==> src/rtl/bus_cycle_arbiter_n_if.sv <==
// rtl/bus_cycle_arbiter_n_if.sv - request/grant bundle between requesters and the ND100 bus cycle arbiter
interface bus_cycle_arbiter_n_if #(
    parameter int NUM_DMA = 4,
    parameter int ID_W    = (NUM_DMA > 1) ? $clog2(NUM_DMA) : 1
);
    logic               CRQ;
    logic               IORQ;
    logic               REFRQ;
    logic [NUM_DMA-1:0] BRQ;
    logic               SEMRQ;
    logic               BDRY;
    logic               CACT;
    logic               REF;
    logic [NUM_DMA-1:0] GNT;
    logic [ID_W-1:0]    GNT_ID;
    logic               IOD;
    logic               MEM;
    logic               ACT;
    logic               DOREF;
    logic               SEM;
    logic               TMO;

    // master is the arbiter side: it owns the bus cycle and drives the grants
    modport master (
        input  CRQ, IORQ, REFRQ, BRQ, SEMRQ, BDRY,
        output CACT, REF, GNT, GNT_ID, IOD, MEM, ACT, DOREF, SEM, TMO
    );

    modport slave (
        output CRQ, IORQ, REFRQ, BRQ, SEMRQ, BDRY,
        input  CACT, REF, GNT, GNT_ID, IOD, MEM, ACT, DOREF, SEM, TMO
    );
endinterface

==> src/rtl/bus_cycle_arbiter_n.sv <==
// rtl/bus_cycle_arbiter_n.sv - ND100 bus cycle arbiter (refresh/CPU/DMA, semaphore lock); optional watchdog via BUS_TIMEOUT_EN
module bus_cycle_arbiter_n #(
    parameter int NUM_DMA        = 4,
    parameter int RR_EN          = 0,
    parameter int TIMEOUT_CYCLES = 255
) (
    input  logic                  CK,
    input  logic                  MR,
    bus_cycle_arbiter_n_if.master bus
);
    localparam int ID_W = (NUM_DMA > 1) ? $clog2(NUM_DMA) : 1;

    typedef enum logic [1:0] {IDLE, CPU, RFSH, DMA} state_t;

    state_t             state_q, state_d;
    logic               cact_q, cact_d;
    logic               ref_q, ref_d;
    logic [NUM_DMA-1:0] gnt_q, gnt_d;
    logic [ID_W-1:0]    gnt_id_q, gnt_id_d;
    logic               iod_q, iod_d;
    logic               mem_q, mem_d;
    logic               act_q;
    logic               doref_q, doref_d;
    logic               sem_q, sem_d;
    logic               sem_cpu_q, sem_cpu_d;
    logic [ID_W-1:0]    sem_id_q, sem_id_d;
    logic [ID_W-1:0]    ptr_q, ptr_d;
    logic               grant;
    logic               tmo_hit;

    logic [NUM_DMA-1:0] dma_ok;
    logic               cpu_ok;
    logic               ref_ok;
    logic               found;
    logic [ID_W-1:0]    pick;
    logic [ID_W:0]      sum;

    // While locked, only the semaphore owner may win; refresh is held off entirely
    always_comb begin
        cpu_ok = bus.CRQ && (!sem_q || sem_cpu_q);
        ref_ok = bus.REFRQ && !sem_q;
        dma_ok = '0;
        for (int i = 0; i < NUM_DMA; i++) begin
            dma_ok[i] = bus.BRQ[i] && (!sem_q || (!sem_cpu_q && sem_id_q == ID_W'(i)));
        end
    end

    always_comb begin
        found = 1'b0;
        pick  = '0;
        sum   = '0;
        for (int k = 0; k < NUM_DMA; k++) begin
            if (RR_EN != 0) begin
                sum = {1'b0, ptr_q} + (ID_W+1)'(k);
                if (sum >= (ID_W+1)'(NUM_DMA)) begin
                    sum = sum - (ID_W+1)'(NUM_DMA);
                end
            end else begin
                sum = (ID_W+1)'(k);
            end
            if (!found && dma_ok[sum[ID_W-1:0]]) begin
                found = 1'b1;
                pick  = sum[ID_W-1:0];
            end
        end
    end

    always_comb begin
        state_d   = state_q;
        cact_d    = cact_q;
        ref_d     = ref_q;
        gnt_d     = gnt_q;
        gnt_id_d  = gnt_id_q;
        iod_d     = iod_q;
        mem_d     = mem_q;
        doref_d   = doref_q;
        sem_d     = sem_q;
        sem_cpu_d = sem_cpu_q;
        sem_id_d  = sem_id_q;
        ptr_d     = ptr_q;
        grant     = 1'b0;
        if (state_q == IDLE) begin
            if (!bus.BDRY) begin
                if (ref_ok) begin
                    state_d = RFSH;
                    ref_d   = 1'b1;
                    mem_d   = 1'b1;
                    iod_d   = 1'b0;
                    grant   = 1'b1;
                end else if (cpu_ok && (doref_q || !found)) begin
                    state_d = CPU;
                    cact_d  = 1'b1;
                    iod_d   = bus.IORQ;
                    mem_d   = !bus.IORQ;
                    doref_d = 1'b0;
                    grant   = 1'b1;
                end else if (found) begin
                    state_d      = DMA;
                    gnt_d        = '0;
                    gnt_d[pick]  = 1'b1;
                    gnt_id_d     = pick;
                    mem_d        = 1'b1;
                    iod_d        = 1'b0;
                    doref_d      = 1'b0;
                    grant        = 1'b1;
                    ptr_d        = (pick == ID_W'(NUM_DMA-1)) ? '0 : pick + 1'b1;
                end
            end
        end else if (bus.BDRY || tmo_hit) begin
            state_d  = IDLE;
            cact_d   = 1'b0;
            ref_d    = 1'b0;
            gnt_d    = '0;
            gnt_id_d = '0;
            iod_d    = 1'b0;
            mem_d    = 1'b0;
            if (state_q == RFSH) begin
                doref_d = 1'b1;
            end
            if (tmo_hit) begin
                sem_d = 1'b0;
            end else if (state_q != RFSH) begin
                // Any CPU/DMA cycle ending while locked belongs to the owner
                sem_d = bus.SEMRQ;
                if (bus.SEMRQ) begin
                    sem_cpu_d = (state_q == CPU);
                    sem_id_d  = gnt_id_q;
                end
            end
        end
    end

    always_ff @(posedge CK) begin
        if (MR) begin
            state_q   <= bus.REFRQ ? RFSH : IDLE;
            cact_q    <= 1'b0;
            ref_q     <= bus.REFRQ;
            gnt_q     <= '0;
            gnt_id_q  <= '0;
            iod_q     <= 1'b0;
            mem_q     <= bus.REFRQ;
            act_q     <= bus.REFRQ;
            doref_q   <= 1'b0;
            sem_q     <= 1'b0;
            sem_cpu_q <= 1'b0;
            sem_id_q  <= '0;
            ptr_q     <= '0;
        end else begin
            state_q   <= state_d;
            cact_q    <= cact_d;
            ref_q     <= ref_d;
            gnt_q     <= gnt_d;
            gnt_id_q  <= gnt_id_d;
            iod_q     <= iod_d;
            mem_q     <= mem_d;
            act_q     <= (state_d != IDLE);
            doref_q   <= doref_d;
            sem_q     <= sem_d;
            sem_cpu_q <= sem_cpu_d;
            sem_id_q  <= sem_id_d;
            ptr_q     <= ptr_d;
        end
    end

`ifdef BUS_TIMEOUT_EN
    localparam int CW = $clog2(TIMEOUT_CYCLES + 1);

    logic [CW-1:0] wd_cnt_q;
    logic          tmo_q;

    assign tmo_hit = (state_q != IDLE) && !bus.BDRY && (wd_cnt_q == CW'(TIMEOUT_CYCLES));

    always_ff @(posedge CK) begin
        if (MR) begin
            wd_cnt_q <= '0;
            tmo_q    <= 1'b0;
        end else begin
            tmo_q <= tmo_hit;
            if (grant) begin
                wd_cnt_q <= '0;
            end else if (act_q && wd_cnt_q != CW'(TIMEOUT_CYCLES)) begin
                wd_cnt_q <= wd_cnt_q + 1'b1;
            end
        end
    end

    assign bus.TMO = tmo_q;
`else
    assign tmo_hit = 1'b0;
    assign bus.TMO = 1'b0;
`endif

    assign bus.CACT   = cact_q;
    assign bus.REF    = ref_q;
    assign bus.GNT    = gnt_q;
    assign bus.GNT_ID = gnt_id_q;
    assign bus.IOD    = iod_q;
    assign bus.MEM    = mem_q;
    assign bus.ACT    = act_q;
    assign bus.DOREF  = doref_q;
    assign bus.SEM    = sem_q;
endmodule

==> src/flat_wrapper.sv <==
// flat-port wrapper written by rule: the top's interface ports become plain ports
module bus_cycle_arbiter_n_flat 
#(
    parameter int NUM_DMA        = 4,
    parameter int RR_EN          = 0,
    parameter int TIMEOUT_CYCLES = 255
)
  (CK, MR, bus_CRQ, bus_IORQ, bus_REFRQ, bus_BRQ, bus_SEMRQ, bus_BDRY, bus_CACT, bus_REF, bus_GNT, bus_GNT_ID, bus_IOD, bus_MEM, bus_ACT, bus_DOREF, bus_SEM, bus_TMO);
  bus_cycle_arbiter_n_if #(.NUM_DMA(NUM_DMA)) bus_i ();
  input  logic CK;
  input  logic MR;
  input wire logic [$bits(bus_i.CRQ)-1:0] bus_CRQ;
  input wire logic [$bits(bus_i.IORQ)-1:0] bus_IORQ;
  input wire logic [$bits(bus_i.REFRQ)-1:0] bus_REFRQ;
  input wire logic [$bits(bus_i.BRQ)-1:0] bus_BRQ;
  input wire logic [$bits(bus_i.SEMRQ)-1:0] bus_SEMRQ;
  input wire logic [$bits(bus_i.BDRY)-1:0] bus_BDRY;
  output wire logic [$bits(bus_i.CACT)-1:0] bus_CACT;
  output wire logic [$bits(bus_i.REF)-1:0] bus_REF;
  output wire logic [$bits(bus_i.GNT)-1:0] bus_GNT;
  output wire logic [$bits(bus_i.GNT_ID)-1:0] bus_GNT_ID;
  output wire logic [$bits(bus_i.IOD)-1:0] bus_IOD;
  output wire logic [$bits(bus_i.MEM)-1:0] bus_MEM;
  output wire logic [$bits(bus_i.ACT)-1:0] bus_ACT;
  output wire logic [$bits(bus_i.DOREF)-1:0] bus_DOREF;
  output wire logic [$bits(bus_i.SEM)-1:0] bus_SEM;
  output wire logic [$bits(bus_i.TMO)-1:0] bus_TMO;
  assign bus_i.CRQ = bus_CRQ;
  assign bus_i.IORQ = bus_IORQ;
  assign bus_i.REFRQ = bus_REFRQ;
  assign bus_i.BRQ = bus_BRQ;
  assign bus_i.SEMRQ = bus_SEMRQ;
  assign bus_i.BDRY = bus_BDRY;
  assign bus_CACT = bus_i.CACT;
  assign bus_REF = bus_i.REF;
  assign bus_GNT = bus_i.GNT;
  assign bus_GNT_ID = bus_i.GNT_ID;
  assign bus_IOD = bus_i.IOD;
  assign bus_MEM = bus_i.MEM;
  assign bus_ACT = bus_i.ACT;
  assign bus_DOREF = bus_i.DOREF;
  assign bus_SEM = bus_i.SEM;
  assign bus_TMO = bus_i.TMO;
  bus_cycle_arbiter_n #(.NUM_DMA(NUM_DMA), .RR_EN(RR_EN), .TIMEOUT_CYCLES(TIMEOUT_CYCLES)) u_core (.CK(CK), .MR(MR), .bus(bus_i));
endmodule
==> config.mk <==
export PLATFORM = asap7
export DESIGN_NAME = bus_cycle_arbiter_n_flat
export DESIGN_NICKNAME = d
export VERILOG_FILES = /design/src/rtl/bus_cycle_arbiter_n_if.sv /design/src/rtl/bus_cycle_arbiter_n.sv /design/src/flat_wrapper.sv
export SDC_FILE = /design/constraint.sdc
export NUM_CORES = 1
export LEC_CHECK = 0
export BUFFER_PORTS_ARGS = -buffer_cell BUFx2_ASAP7_75t_R
export CAP_MARGIN = 20
export CORE_MARGIN = 1
export CORE_UTILIZATION = 30
export CORNER = TC
export DETAILED_ROUTE_END_ITERATION = 10
export HOLD_SLACK_MARGIN = 12.0
export PLACE_DENSITY_LB_ADDON = 0.08
export SYNTH_ARGS = -nofsm -noshare
export SYNTH_HDL_FRONTEND = slang
export SYNTH_SLANG_ARGS = --single-unit
==> constraint.sdc <==
# times in ps, capacitances in fF
create_clock -name CK -period 300 [get_ports CK]
set_clock_uncertainty 5 [all_clocks]
set_input_delay 60 -clock CK [delete_from_list [all_inputs] [get_ports CK]]
set_output_delay 60 -clock CK [all_outputs]
set_load 10 [all_outputs]
### Yosys cells after proc, flatten, opt, wreduce, memory -nomap -nowiden

Cells that the tools add are included.

| storage, ports and cells | value |
|---|---|
| register bits | 18 |
| word-level logic and storage cells | 129 |
| input port bits | 11 |

| operators by class | value |
|---|---|
| multiplexer cells | 56 |
| magnitude comparators | 2 |
| bitwise operators | 1 |
| reductions and logical operators | 48 |
| equal/unequal tests | 10 |

Operators with widths:

| operator | number |
|---|---|
| two-way mux 1 bit | 33 |
| two-way mux 2 bit | 16 |
| two-way mux 4 bit | 6 |
| logical AND 1 bit | 15 |
| AND reduction 3 bit | 4 |
| AND reduction 5 bit | 2 |
| nonzero test 2 bit | 5 |
| nonzero test 3 bit | 3 |
| inequality test 2 bit, second input constant | 4 |
| AND reduction 4 bit | 2 |
| zero test 1 bit | 7 |
| == test 2 bit, second input constant | 3 |
| logical OR 1 bit | 6 |
| nonzero test 5 bit | 1 |
| == test 2 x 1 -> 1 bit, second input constant | 2 |
| zero test 2 bit | 2 |
| nonzero test 4 bit | 1 |
| < comparator 2 x 3 -> 1 bit, second input constant | 1 |
| inequality test 3 bit, second input constant | 1 |
| demux 1 bit (select 2 bit) | 1 |
| greater-or-equal comparator 2 x 1 -> 1 bit, second input constant | 1 |
| NOT 1 bit | 1 |

### Longest topological paths before layout

Gate-level depths: netlist of the first run.

| depth | value |
|---|---|
| depth in word-level cells | 23 |
| gate-level depth with buffers | 8 |

### Worst setup path after synthesis of the first run

OpenSTA, ideal clock, no wires.

| path | value |
|---|---|
| kind | flip-flop to flip-flop |
| from | register u_core.sem_q, in the netlist u_core.bus.SEM |
| to | register u_core.gnt_q[0], in the netlist u_core.bus.GNT[0] |
| data arrival time | 285.3 ps |
| clock period less this slack | 311.8 ps |
| slack | -11.8 ps |
| library setup time | 21.5 ps |
| cell stages (with the launch flop) | 7 |
| path through | DFFHQNx1 > BUFx2 > INVx1 > NOR2x1 > OA21x2 > OR5x1 > OAI21x1 |

| on the way | value |
|---|---|
| word-level cells in the longest chain between the ends | 22 |

RTL lines:

| what | RTL line | RTL |
|---|---|---|
| start, declared | bus_cycle_arbiter_n.sv:24 | `logic sem_q, sem_d;` |
| start signal, assigned | bus_cycle_arbiter_n.sv:158 | `sem_q <= sem_d;` |
| zero test 1 bit (*) | bus_cycle_arbiter_n.sv:40, bus_cycle_arbiter_n.sv:41, bus_cycle_arbiter_n.sv:44 |  |
| logical OR 1 bit | bus_cycle_arbiter_n.sv:44 | `dma_ok[i] = bus.BRQ[i] && (!sem_q \|\| (!sem_cpu_q && sem_id_q == ID_W'(i)));` |
| logical AND 1 bit | bus_cycle_arbiter_n.sv:44 |  |
| two-way mux 1 bit | bus_cycle_arbiter_n.sv:61 | `if (!found && dma_ok[sum[ID_W-1:0]]) begin` |
| zero test 1 bit | bus_cycle_arbiter_n.sv:61 |  |
| logical AND 1 bit | bus_cycle_arbiter_n.sv:61 |  |
| two-way mux 1 bit | bus_cycle_arbiter_n.sv:61 |  |
| zero test 1 bit | bus_cycle_arbiter_n.sv:61 |  |
| [6 not listed] | -- |  |
| logical AND 1 bit (not written as such) | bus_cycle_arbiter_n.sv:100 | `gnt_d[pick] = 1'b1;` |
| two-way mux 1 bit (not written as such) | bus_cycle_arbiter_n.sv:100 |  |
| demux 1 bit (select 2 bit) | bus_cycle_arbiter_n.sv:100 |  |
| two-way mux 4 bit | bus_cycle_arbiter_n.sv:97 | `end else if (found) begin` |
| two-way mux 4 bit | bus_cycle_arbiter_n.sv:90 | `end else if (cpu_ok && (doref_q \|\| !found)) begin` |
| two-way mux 4 bit | bus_cycle_arbiter_n.sv:84 | `if (ref_ok) begin` |
| two-way mux 4 bit | bus_cycle_arbiter_n.sv:83 | `if (!bus.BDRY) begin` |
| two-way mux 4 bit | bus_cycle_arbiter_n.sv:82 | `if (state_q == IDLE) begin` |
| end signal, assigned | bus_cycle_arbiter_n.sv:152 | `gnt_q <= gnt_d;` |
| end, declared | bus_cycle_arbiter_n.sv:18 | `logic [NUM_DMA-1:0] gnt_q, gnt_d;` |

Every way passes the cells marked *; elsewhere a longest branch is shown, timed or not. The select of a mux whose other input is x is not followed.
A chain may end at the register's enable or synchronous reset.

### Final worst setup path of the first run

| path | value |
|---|---|
| from | register u_core.sem_q, in the netlist u_core.bus.SEM |
| to | output bus_SEM |

RTL lines:

| what | RTL line | RTL |
|---|---|---|
| end, declared | flat_wrapper.sv:26 | `output wire logic [$bits(bus_i.SEM)-1:0] bus_SEM;` |

No word-level cell between the ends.

==> flow_metrics.env, run 1 <==
export IMPL_number_of_cells_produced_by_synthesis=136
export IMPL_die_area_um2=89.5
export IMPL_biggest_cell_delay_along_the_critical_path_ps=75
export IMPL_post_cts_setup_buffer_count=0
export IMPL_ctsRootBufferMaster="BUFx2_ASAP7_75t_R"
export IMPL_switching_share_pct=37.3
export IMPL_syn2layout_area_growth_pct=22.1
export IMPL_cts_buffers=3
export IMPL_grt_pass1_vias=1204
export IMPL_power_total_mw=0.200
export IMPL_timing_max_cap_violations=0
export IMPL_clock_tree_from_tritoncts="built"
export IMPL_drt_total_wl_um=344
export IMPL_dpl_cell_count=215
export IMPL_post_synth_cell_area_avg_um2=0.123
export IMPL_drc=0
export IMPL_worst_slew_pin_transition_ps=64.4
export IMPL_dp_hpwl_um=278
export IMPL_yosys_area_top_type="DFFHQNx1_ASAP7_75t_R"
export IMPL_power_per_cell_area_nw_per_um2=9810
export IMPL_hold_path_class="in2reg"
export IMPL_finalHoldViolCount=0
export IMPL_num_io_pins=25
export IMPL_relSlewSlack_pct=79.9
export IMPL_post_cts_resized=0
export IMPL_max_clock_path_buffers=2
export IMPL_die_w_um=9.46
export IMPL_power_frac_comb_pct=38.8
export IMPL_cell_with_the_biggest_individual_delay_on_the_critical_path="DFFHQNx1_ASAP7_75t_R"
export IMPL_fin_tns_setup_ps=0
export IMPL_post_drt_wl_per_cell_um=1.57
export IMPL_cp_data_arrival_time_ps=219
export IMPL_synth_top_area_share_pct=31.4
export IMPL_cp_start_kind="flip-flop"
export IMPL_drt_initial_drc_count=27
export IMPL_p_int_mw=0.125
export IMPL_finalWorstPathRequiredPeriod_ps=284
export IMPL_synth_cell_type_count=31
export IMPL_post_route_util_pct=37.8
export IMPL_critPathKind="reg2out"
export IMPL_htree_levels=1
export IMPL_synth_top_cells_by_count="INVx1_ASAP7_75t_R, DFFHQNx1_ASAP7_75t_R, NAND2x1_ASAP7_75t_R, OA21x2_ASAP7_75t_R"
export IMPL_setup_violations=0
export IMPL_antenna_left=0
export IMPL_chain_of_cells_forming_the_critical_path="BUFx3 > INVx2 > BUFx2"
export IMPL_die_height_um=9.46
export IMPL_synth_yosys_warnings=1
export IMPL_nets=177
export IMPL_share_clk_of_total_power_pct=20.3
export IMPL_critical_path_peak_fanout=6
export IMPL_reg_clk_slew_reported_paths_ps=36
export IMPL_final_layout_size_suffix_gt1_share_pct=43.0
export IMPL_gp_routability_congestion=0.505
export IMPL_clk_insertion_delay_late_ps=47
export IMPL_post_route_period_util_pct=94.7
export IMPL_synthesis_nets=147
export IMPL_synthMostInstantiatedCell="INVx1_ASAP7_75t_R"
export IMPL_worstPathRequired_ps=235
export IMPL_yosys_register_bits=18
export IMPL_std_cell_rows=27
export IMPL_synth_main_ff_cell="DFFHQNx1_ASAP7_75t_R"
export IMPL_first_pass_grt_wire_length_um=559
export IMPL_timing_fmax_mhz=3520
export IMPL_insertedDiodeCount=0
export IMPL_routed_via_count=1293
export IMPL_rsz0062_at_grt="no"
export IMPL_detailedRoute_firstPassIterationCount=3
export IMPL_hold_worst_slack_ps=28.7
export IMPL_cts_hold_buf=0
export IMPL_synth_seq_area_share_pct=31.4
export IMPL_power_static_leakage_nw=16.9
export IMPL_asr_flop_ratio_synth_pct=0
export IMPL_synth_area_um2=16.7
export IMPL_layout_cells_non_filler=219
export IMPL_grt_max_degree=14
export IMPL_synth_area_top_cells="DFFHQNx1_ASAP7_75t_R, INVx1_ASAP7_75t_R, OA21x2_ASAP7_75t_R, OA211x2_ASAP7_75t_R, NAND2x1_ASAP7_75t_R"
export IMPL_grt_residual_overflow=0
export IMPL_status="finished, final reports clean"
export IMPL_clkSinkCount=18
export IMPL_portBuffers=23
export IMPL_switchingPower_mw=0.0747
export IMPL_largest_vdd_supply_drop_mv=1.69
export IMPL_grtUsageTotal_pct=5.02
export IMPL_final_max_slew_viol_count=0
export IMPL_detail_route_vias_per_cell=5.90
export IMPL_end_kind="output pin"
export IMPL_core_um2=53.9
export IMPL_start_util_pct=31.0
export IMPL_seqPwrFrac_pct=41.0
==> flip-flops by register name (all words and copies together) (netlist names), 2 cells and up <==
signal             count
u_core.bus.GNT         4
u_core.bus.GNT_ID      2
u_core.sem_id_q        2
u_core.state_q         2
==> cell type report <==
class	instances	area (um^2)
fill	299	33.5
timing repair buffer	34	2.64
tap	54	1.57
sequential	18	5.25
multi-input combinational	86	9.58
inverter	22	0.977
clock buffer	4	0.335
tie	1	0.0437
==> through the flow <==
step / cell area [um^2] / setup WS (ps)
floorplan: 16.7 / 4.22
global placement: 20.1 / 24.7
detailed placement: 20.1 / 22.6
CTS: 20.4 / 14.5
global route: 20.4 / 7.65
finish: 20.4 / 15.9
==> cells by family after synthesis <==
logic type      count (synthesis)  share of synthesized area (%)
compound gates                 45                           32.5
simple gates                   40                           23.9
buf+inv                        31                           11.0
flops                          18                           31.4
xor+xnor                        1                          0.960
other cells                     1                          0.262
==> routing by layer <==
metal | wire length (um) | global-route usage [%] | vias to the layer above
M7 | 0 | 0 | -
M6 | 0 | 0 | 0
M5 | 16 | 2.42 | 0
M4 | 25 | 1.90 | 18
M3 | 158 | 9.31 | 61
M2 | 144 | 10.9 | 680
M1 | - | - | 534
==> worst paths after layout <==
check                                        start                 to  slack [ps]  depth (start not counted)
worst max-delay path                u_core.bus.SEM            bus_SEM          16                          3
worst min-delay path                            MR     u_core.bus.SEM          29                          2
worst max register to register  u_core.sem_id_q[1]  u_core.bus.GNT[2]          28                          6
worst min register to register      u_core.bus.IOD     u_core.bus.IOD          58                          2
==> critical path: cells and delay by family (launching register included) <==
family | cells | cell delay [ps]
flops | 1 | 75
buf+inv | 3 | 95
==> cells in the final DEF, fill, tap and decap left out, types with 3 or more instances in the layout <==
master,n
BUFx2_ASAP7_75t_R,26
INVx1_ASAP7_75t_R,21
DFFHQNx1_ASAP7_75t_R,18
BUFx3_ASAP7_75t_R,11
OA21x2_ASAP7_75t_R,9
NAND2x1_ASAP7_75t_R,9
OA211x2_ASAP7_75t_R,7
AO21x1_ASAP7_75t_R,7
OAI21x1_ASAP7_75t_R,6
AND2x2_ASAP7_75t_R,4
AND3x1_ASAP7_75t_R,4
NOR2x1_ASAP7_75t_R,4
AO221x1_ASAP7_75t_R,3
OR4x1_ASAP7_75t_R,3
OR3x1_ASAP7_75t_R,3
AND4x2_ASAP7_75t_R,3
==> power by group through the flow <==
stage | Clock (mW) | Combinational, mW | Sequential [mW]
after floorplan | 0 | 0.0642 | 0.0854
after global placement | 0 | 0.0780 | 0.0852
after global routing | 0.0435 | 0.0809 | 0.0823
after CTS | 0.0413 | 0.0781 | 0.0820
final | 0.0405 | 0.0775 | 0.0820
after detailed placement | 0 | 0.0780 | 0.0852
(Power assumes the default switching activity.)
==> run 2: changes to the inputs <==
- CORE_MARGIN: 1 -> 2
- REMOVE_ABC_BUFFERS: unset -> 1
==> flow_metrics.env, run 2 (same netlist as run 1, synthesis figures left out) <==
export IMPL_status="finished, final reports clean"
export IMPL_clk_insertion_delay_late_ps=47
export IMPL_nets=176
export IMPL_hold_path_startpoint="MR"
export IMPL_layout_filler_cells=293
export IMPL_end_kind="output pin"
export IMPL_cp_top_family="buffers and inverters"
export IMPL_first_pass_grt_wire_length_um=607
export IMPL_finalWorstPathRequiredPeriod_ps=288
export IMPL_start_util_pct=31.0
export IMPL_antenna_left=0
export IMPL_power_per_cell_area_nw_per_um2=9830
export IMPL_multiInputGateArea_um2=9.58
export IMPL_worstPathRequired_ps=235
export IMPL_die_height_um=11.5
export IMPL_timing_max_cap_violations=0
export IMPL_largest_register_ffs=4
export IMPL_relSlewSlack_pct=80.7
export IMPL_critPathKind="reg2out"
export IMPL_drt_total_wl_um=373
export IMPL_cts_buffers=3
export IMPL_critical_path_peak_fanout=9
export IMPL_rsz0062_at_grt="no"
export IMPL_post_drt_wl_per_cell_um=1.71
export IMPL_layout_commonest_cell="BUFx2_ASAP7_75t_R"
export IMPL_max_clock_path_buffers=2
export IMPL_htree_levels=1
export IMPL_grtUsageTotal_pct=3.49
export IMPL_cp_start_kind="flip-flop"
export IMPL_core_um2=53.9
export IMPL_reg2reg_slack_ps=18
export IMPL_post_route_period_util_pct=96.1
export IMPL_std_cell_rows=27
export IMPL_dp_hpwl_um=301
export IMPL_largest_vdd_supply_drop_mv=1.63
export IMPL_final_max_slew_viol_count=0
export IMPL_reg_clk_slew_reported_paths_ps=36
export IMPL_timing_rr_end="u_core.bus.GNT[0]"
export IMPL_timing_critical_path_buf_inv=3
export IMPL_routed_via_count=1322
export IMPL_clock_tree_from_tritoncts="built"
export IMPL_detail_route_vias_per_cell=6.06
export IMPL_finalHoldViolCount=0
export IMPL_chain_of_cells_forming_the_critical_path="BUFx3 > INVx1 > BUFx2"
export IMPL_drt_initial_drc_count=27
export IMPL_post_cts_setup_buffer_count=0
export IMPL_layout_cells_non_filler=218
export IMPL_grt_max_degree=14
export IMPL_timing_rr_start="u_core.state_q[0]"
export IMPL_detailedRoute_firstPassIterationCount=3
export IMPL_grt_pass1_vias=1241
export IMPL_syn2layout_area_growth_pct=21.5
export IMPL_post_cts_resized=0
export IMPL_worst_slew_pin_transition_ps=61.8
export IMPL_die_w_um=11.5
export IMPL_ctsRootBufferMaster="BUFx2_ASAP7_75t_R"
export IMPL_setup_violations=0
export IMPL_fin_tns_setup_ps=0
export IMPL_whs_path_depth=2
export IMPL_most_common_layout_cells="BUFx2_ASAP7_75t_R, INVx1_ASAP7_75t_R, DFFHQNx1_ASAP7_75t_R"
export IMPL_worst_hold_path_endpoint="u_core.bus.SEM"
export IMPL_dpl_cell_count=214
export IMPL_final_layout_size_suffix_gt1_share_pct=42.1
export IMPL_cts_hold_buf=0
export IMPL_grt_residual_overflow=0
export IMPL_timing_fmax_mhz=3470
export IMPL_gp_routability_congestion=0.505
export IMPL_hold_path_class="in2reg"
export IMPL_portBuffers=23
export IMPL_clkSinkCount=18
export IMPL_biggest_cell_delay_along_the_critical_path_ps=64
export IMPL_cp_data_arrival_time_ps=223
export IMPL_num_io_pins=25
export IMPL_power_static_leakage_nw=16.7
export IMPL_r2r_cell_count=6
export IMPL_drc=0
export IMPL_cell_with_the_biggest_individual_delay_on_the_critical_path="DFFHQNx1_ASAP7_75t_R"
export IMPL_worstSetupStartpoint="u_core.bus.SEM"
export IMPL_seqCellArea_um2=5.25
export IMPL_die_area_um2=131
export IMPL_insertedDiodeCount=0
==> run 2: layout make-up <==
cell class	instances	area share [%]
tie	1	0.216
clock buffer	4	1.65
timing repair buffer	33	12.6
tap	54	7.76
multi-input combinational	86	47.2
inverter	22	4.74
sequential	18	25.9
==> run 2: routing by layer <==
layer  GRT usage, %  part of all wire (%)  wire length [um]
M6                0                     0                 0
M2             7.89                    43               159
M5             1.26                   3.8                14
M4             1.40                   8.3                31
M7                0                     0                 0
M3             6.44                    45               168
==> run 2: power breakdown <==
group,internal (mW),switching (mW)
combinational,0.0290,0.0476
sequential,0.0790,0.00288
clock,0.0164,0.0246
total,0.124,0.0751
==> run 2: through the flow <==
step           area (um^2)  util [%]  hold slack [ps]  power, mW  setup slack (ps)
6_report              20.3      37.6             28.3      0.200              11.8
5_1_grt               20.3      37.6             28.9      0.205              2.80
3_3_place_gp          20.0      37.0             58.7      0.162              24.1
3_5_place_dp          20.0      37.0             59.3      0.162              21.3
2_1_floorplan         15.8         -             49.7      0.143             -17.5
4_1_cts               20.3      37.6             29.3      0.200              13.0
==> run 2: how the worst max path moves through the flow <==
stage | to | slack (ps) | cells after the start
finish | bus_SEM | 12 | 3
global route | bus_SEM | 3 | 3
CTS | bus_SEM | 13 | 3
detailed placement | u_core.bus.GNT[0] | 21 | 6
global placement | u_core.bus.GNT[0] | 24 | 6
floorplan | u_core.bus.GNT[0] | -17 | 5
==> run 3: changes to the inputs <==
- REMOVE_ABC_BUFFERS: 1 -> unset
==> flow_metrics.env, run 3 (same netlist as run 1, synthesis figures left out) <==
export IMPL_status="finished, final reports clean"
export IMPL_post_drt_wl_per_cell_um=1.71
export IMPL_worst_hold_path_endpoint="u_core.bus.SEM"
export IMPL_timing_max_cap_violations=0
export IMPL_critPathKind="reg2reg"
export IMPL_timing_rr_start="u_core.bus.SEM"
export IMPL_grtUsagem2_pct=7.14
export IMPL_grt_residual_overflow=0
export IMPL_drt_total_wl_um=374
export IMPL_max_clock_path_buffers=2
export IMPL_largest_vdd_supply_drop_mv=1.70
export IMPL_layout_filler_cells=296
export IMPL_detail_route_vias_per_cell=5.89
export IMPL_final_max_slew_viol_count=0
export IMPL_clock_tree_from_tritoncts="built"
export IMPL_grt_max_degree=14
export IMPL_num_io_pins=25
export IMPL_fin_tns_setup_ps=0
export IMPL_ctsRootBufferMaster="BUFx2_ASAP7_75t_R"
export IMPL_routed_via_count=1289
export IMPL_gr_usage_m4_pct=1.40
export IMPL_timing_fmax_mhz=3540
export IMPL_reg2reg_slack_ps=18
export IMPL_largest_register_ffs=4
export IMPL_grt_busiest_layer="M2"
export IMPL_wl_m2_um=160
export IMPL_timing_rr_end="u_core.bus.GNT_ID[0]"
export IMPL_nets=177
export IMPL_most_common_layout_cells="BUFx2_ASAP7_75t_R, INVx1_ASAP7_75t_R, DFFHQNx1_ASAP7_75t_R"
export IMPL_reg_clk_slew_reported_paths_ps=34
export IMPL_post_route_period_util_pct=94.1
export IMPL_std_cell_rows=27
export IMPL_power_total_mw=0.200
export IMPL_worst_slew_pin_transition_ps=63.1
export IMPL_groute_layer_m3_usage_pct=6.53
export IMPL_drc=0
export IMPL_antenna_left=0
export IMPL_die_height_um=11.5
export IMPL_drt_initial_drc_count=15
export IMPL_gp_routability_congestion=0.533
export IMPL_portBuffers=23
export IMPL_whs_path_depth=2
export IMPL_critical_path_peak_fanout=7
export IMPL_die_w_um=11.5
export IMPL_worstPathRequired_ps=334
export IMPL_syn2layout_area_growth_pct=22.1
export IMPL_hold_path_startpoint="MR"
export IMPL_grt_pass1_vias=1206
export IMPL_htree_levels=1
export IMPL_final_layout_size_suffix_gt1_share_pct=43.0
export IMPL_cts_buffers=3
export IMPL_clkSinkCount=18
export IMPL_multiInputGateArea_um2=9.58
export IMPL_dp_hpwl_um=305
export IMPL_die_area_um2=131
export IMPL_first_pass_grt_wire_length_um=581
export IMPL_m4RoutedLength_um=27
export IMPL_cp_data_arrival_time_ps=316
export IMPL_power_per_cell_area_nw_per_um2=9820
export IMPL_end_kind="flip-flop"
export IMPL_power_static_leakage_nw=16.9
export IMPL_cts_hold_buf=0
export IMPL_seqCellArea_um2=5.25
export IMPL_layout_commonest_cell="BUFx2_ASAP7_75t_R"
export IMPL_detailedRoute_firstPassIterationCount=4
export IMPL_r2r_cell_count=6
export IMPL_finalWorstPathRequiredPeriod_ps=282
export IMPL_post_cts_resized=0
export IMPL_post_cts_setup_buffer_count=0
export IMPL_finalHoldViolCount=0
export IMPL_relSlewSlack_pct=80.3
export IMPL_hold_path_class="in2reg"
export IMPL_setup_violations=0
export IMPL_rsz0062_at_grt="no"
export IMPL_cp_start_kind="flip-flop"
export IMPL_clk_insertion_delay_late_ps=46
export IMPL_wl_m3_um=168
export IMPL_worstSetupStartpoint="u_core.bus.SEM"
export IMPL_core_um2=53.9
export IMPL_start_util_pct=31.0
export IMPL_insertedDiodeCount=0
export IMPL_grtUsageTotal_pct=3.39
[run 3: worst max-delay path by stage]
stage | end | cells past startpoint
floorplan | u_core.bus.GNT[0] | 8
finish | u_core.bus.GNT_ID[0] | 6
detailed placement | u_core.bus.GNT_ID[0] | 6
CTS | u_core.bus.GNT_ID[0] | 6
global route | u_core.bus.GNT_ID[0] | 6
global placement | u_core.bus.GNT[0] | 6
[run 3: power breakdown]
part	internal [mW]	leakage (nW)	switching, mW
sequential	0.0790	4.00	0.00297
combinational	0.0298	12.5	0.0478
clock	0.0164	0.341	0.0241
total	0.125	16.9	0.0749
[run 3: stage by stage]
stage / instance area, um^2 / worst slack (ps) / cells / hold slack, ps / utilization [%]
2_1_floorplan: 16.7 / 4.22 / 136 / 59.1 / -
3_3_place_gp: 20.1 / 21.3 / 215 / 59.6 / 37.2
3_5_place_dp: 20.1 / 19.0 / 215 / 58.9 / 37.2
4_1_cts: 20.4 / 19.5 / 219 / 29.0 / 37.8
5_1_grt: 20.4 / 10.5 / 219 / 28.4 / 37.8
6_report: 20.4 / 17.8 / 219 / 30.5 / 37.8
[run 3: final cells by class]
| type | count | area share, % |
|---|---|---|
| clock buffer | 4 | 1.64 |
| inverter | 22 | 4.79 |
| multi-input combinational | 86 | 47.0 |
| sequential | 18 | 25.7 |
| tap | 54 | 7.72 |
| tie | 1 | 0.214 |
| timing repair buffer | 34 | 12.9 |
[run 3: critical path: stages (launching register included)]
cell and delay (ps):
DFFHQNx1_ASAP7_75t_R 76, BUFx3_ASAP7_75t_R 32, OA21x2_ASAP7_75t_R 35, AO221x1_ASAP7_75t_R 51
BUFx3_ASAP7_75t_R 28, AND3x1_ASAP7_75t_R 24, OA21x2_ASAP7_75t_R 21
[run 3: routing by layer]
| metal | up-vias | share of wire (%) |
|---|---|---|
| M6 | 0 | 0 |
| M2 | 687 | 43 |
| M3 | 52 | 45 |
| M5 | 0 | 4.8 |
| M1 | 534 | - |
| M7 | - | 0 |
| M4 | 16 | 7.2 |
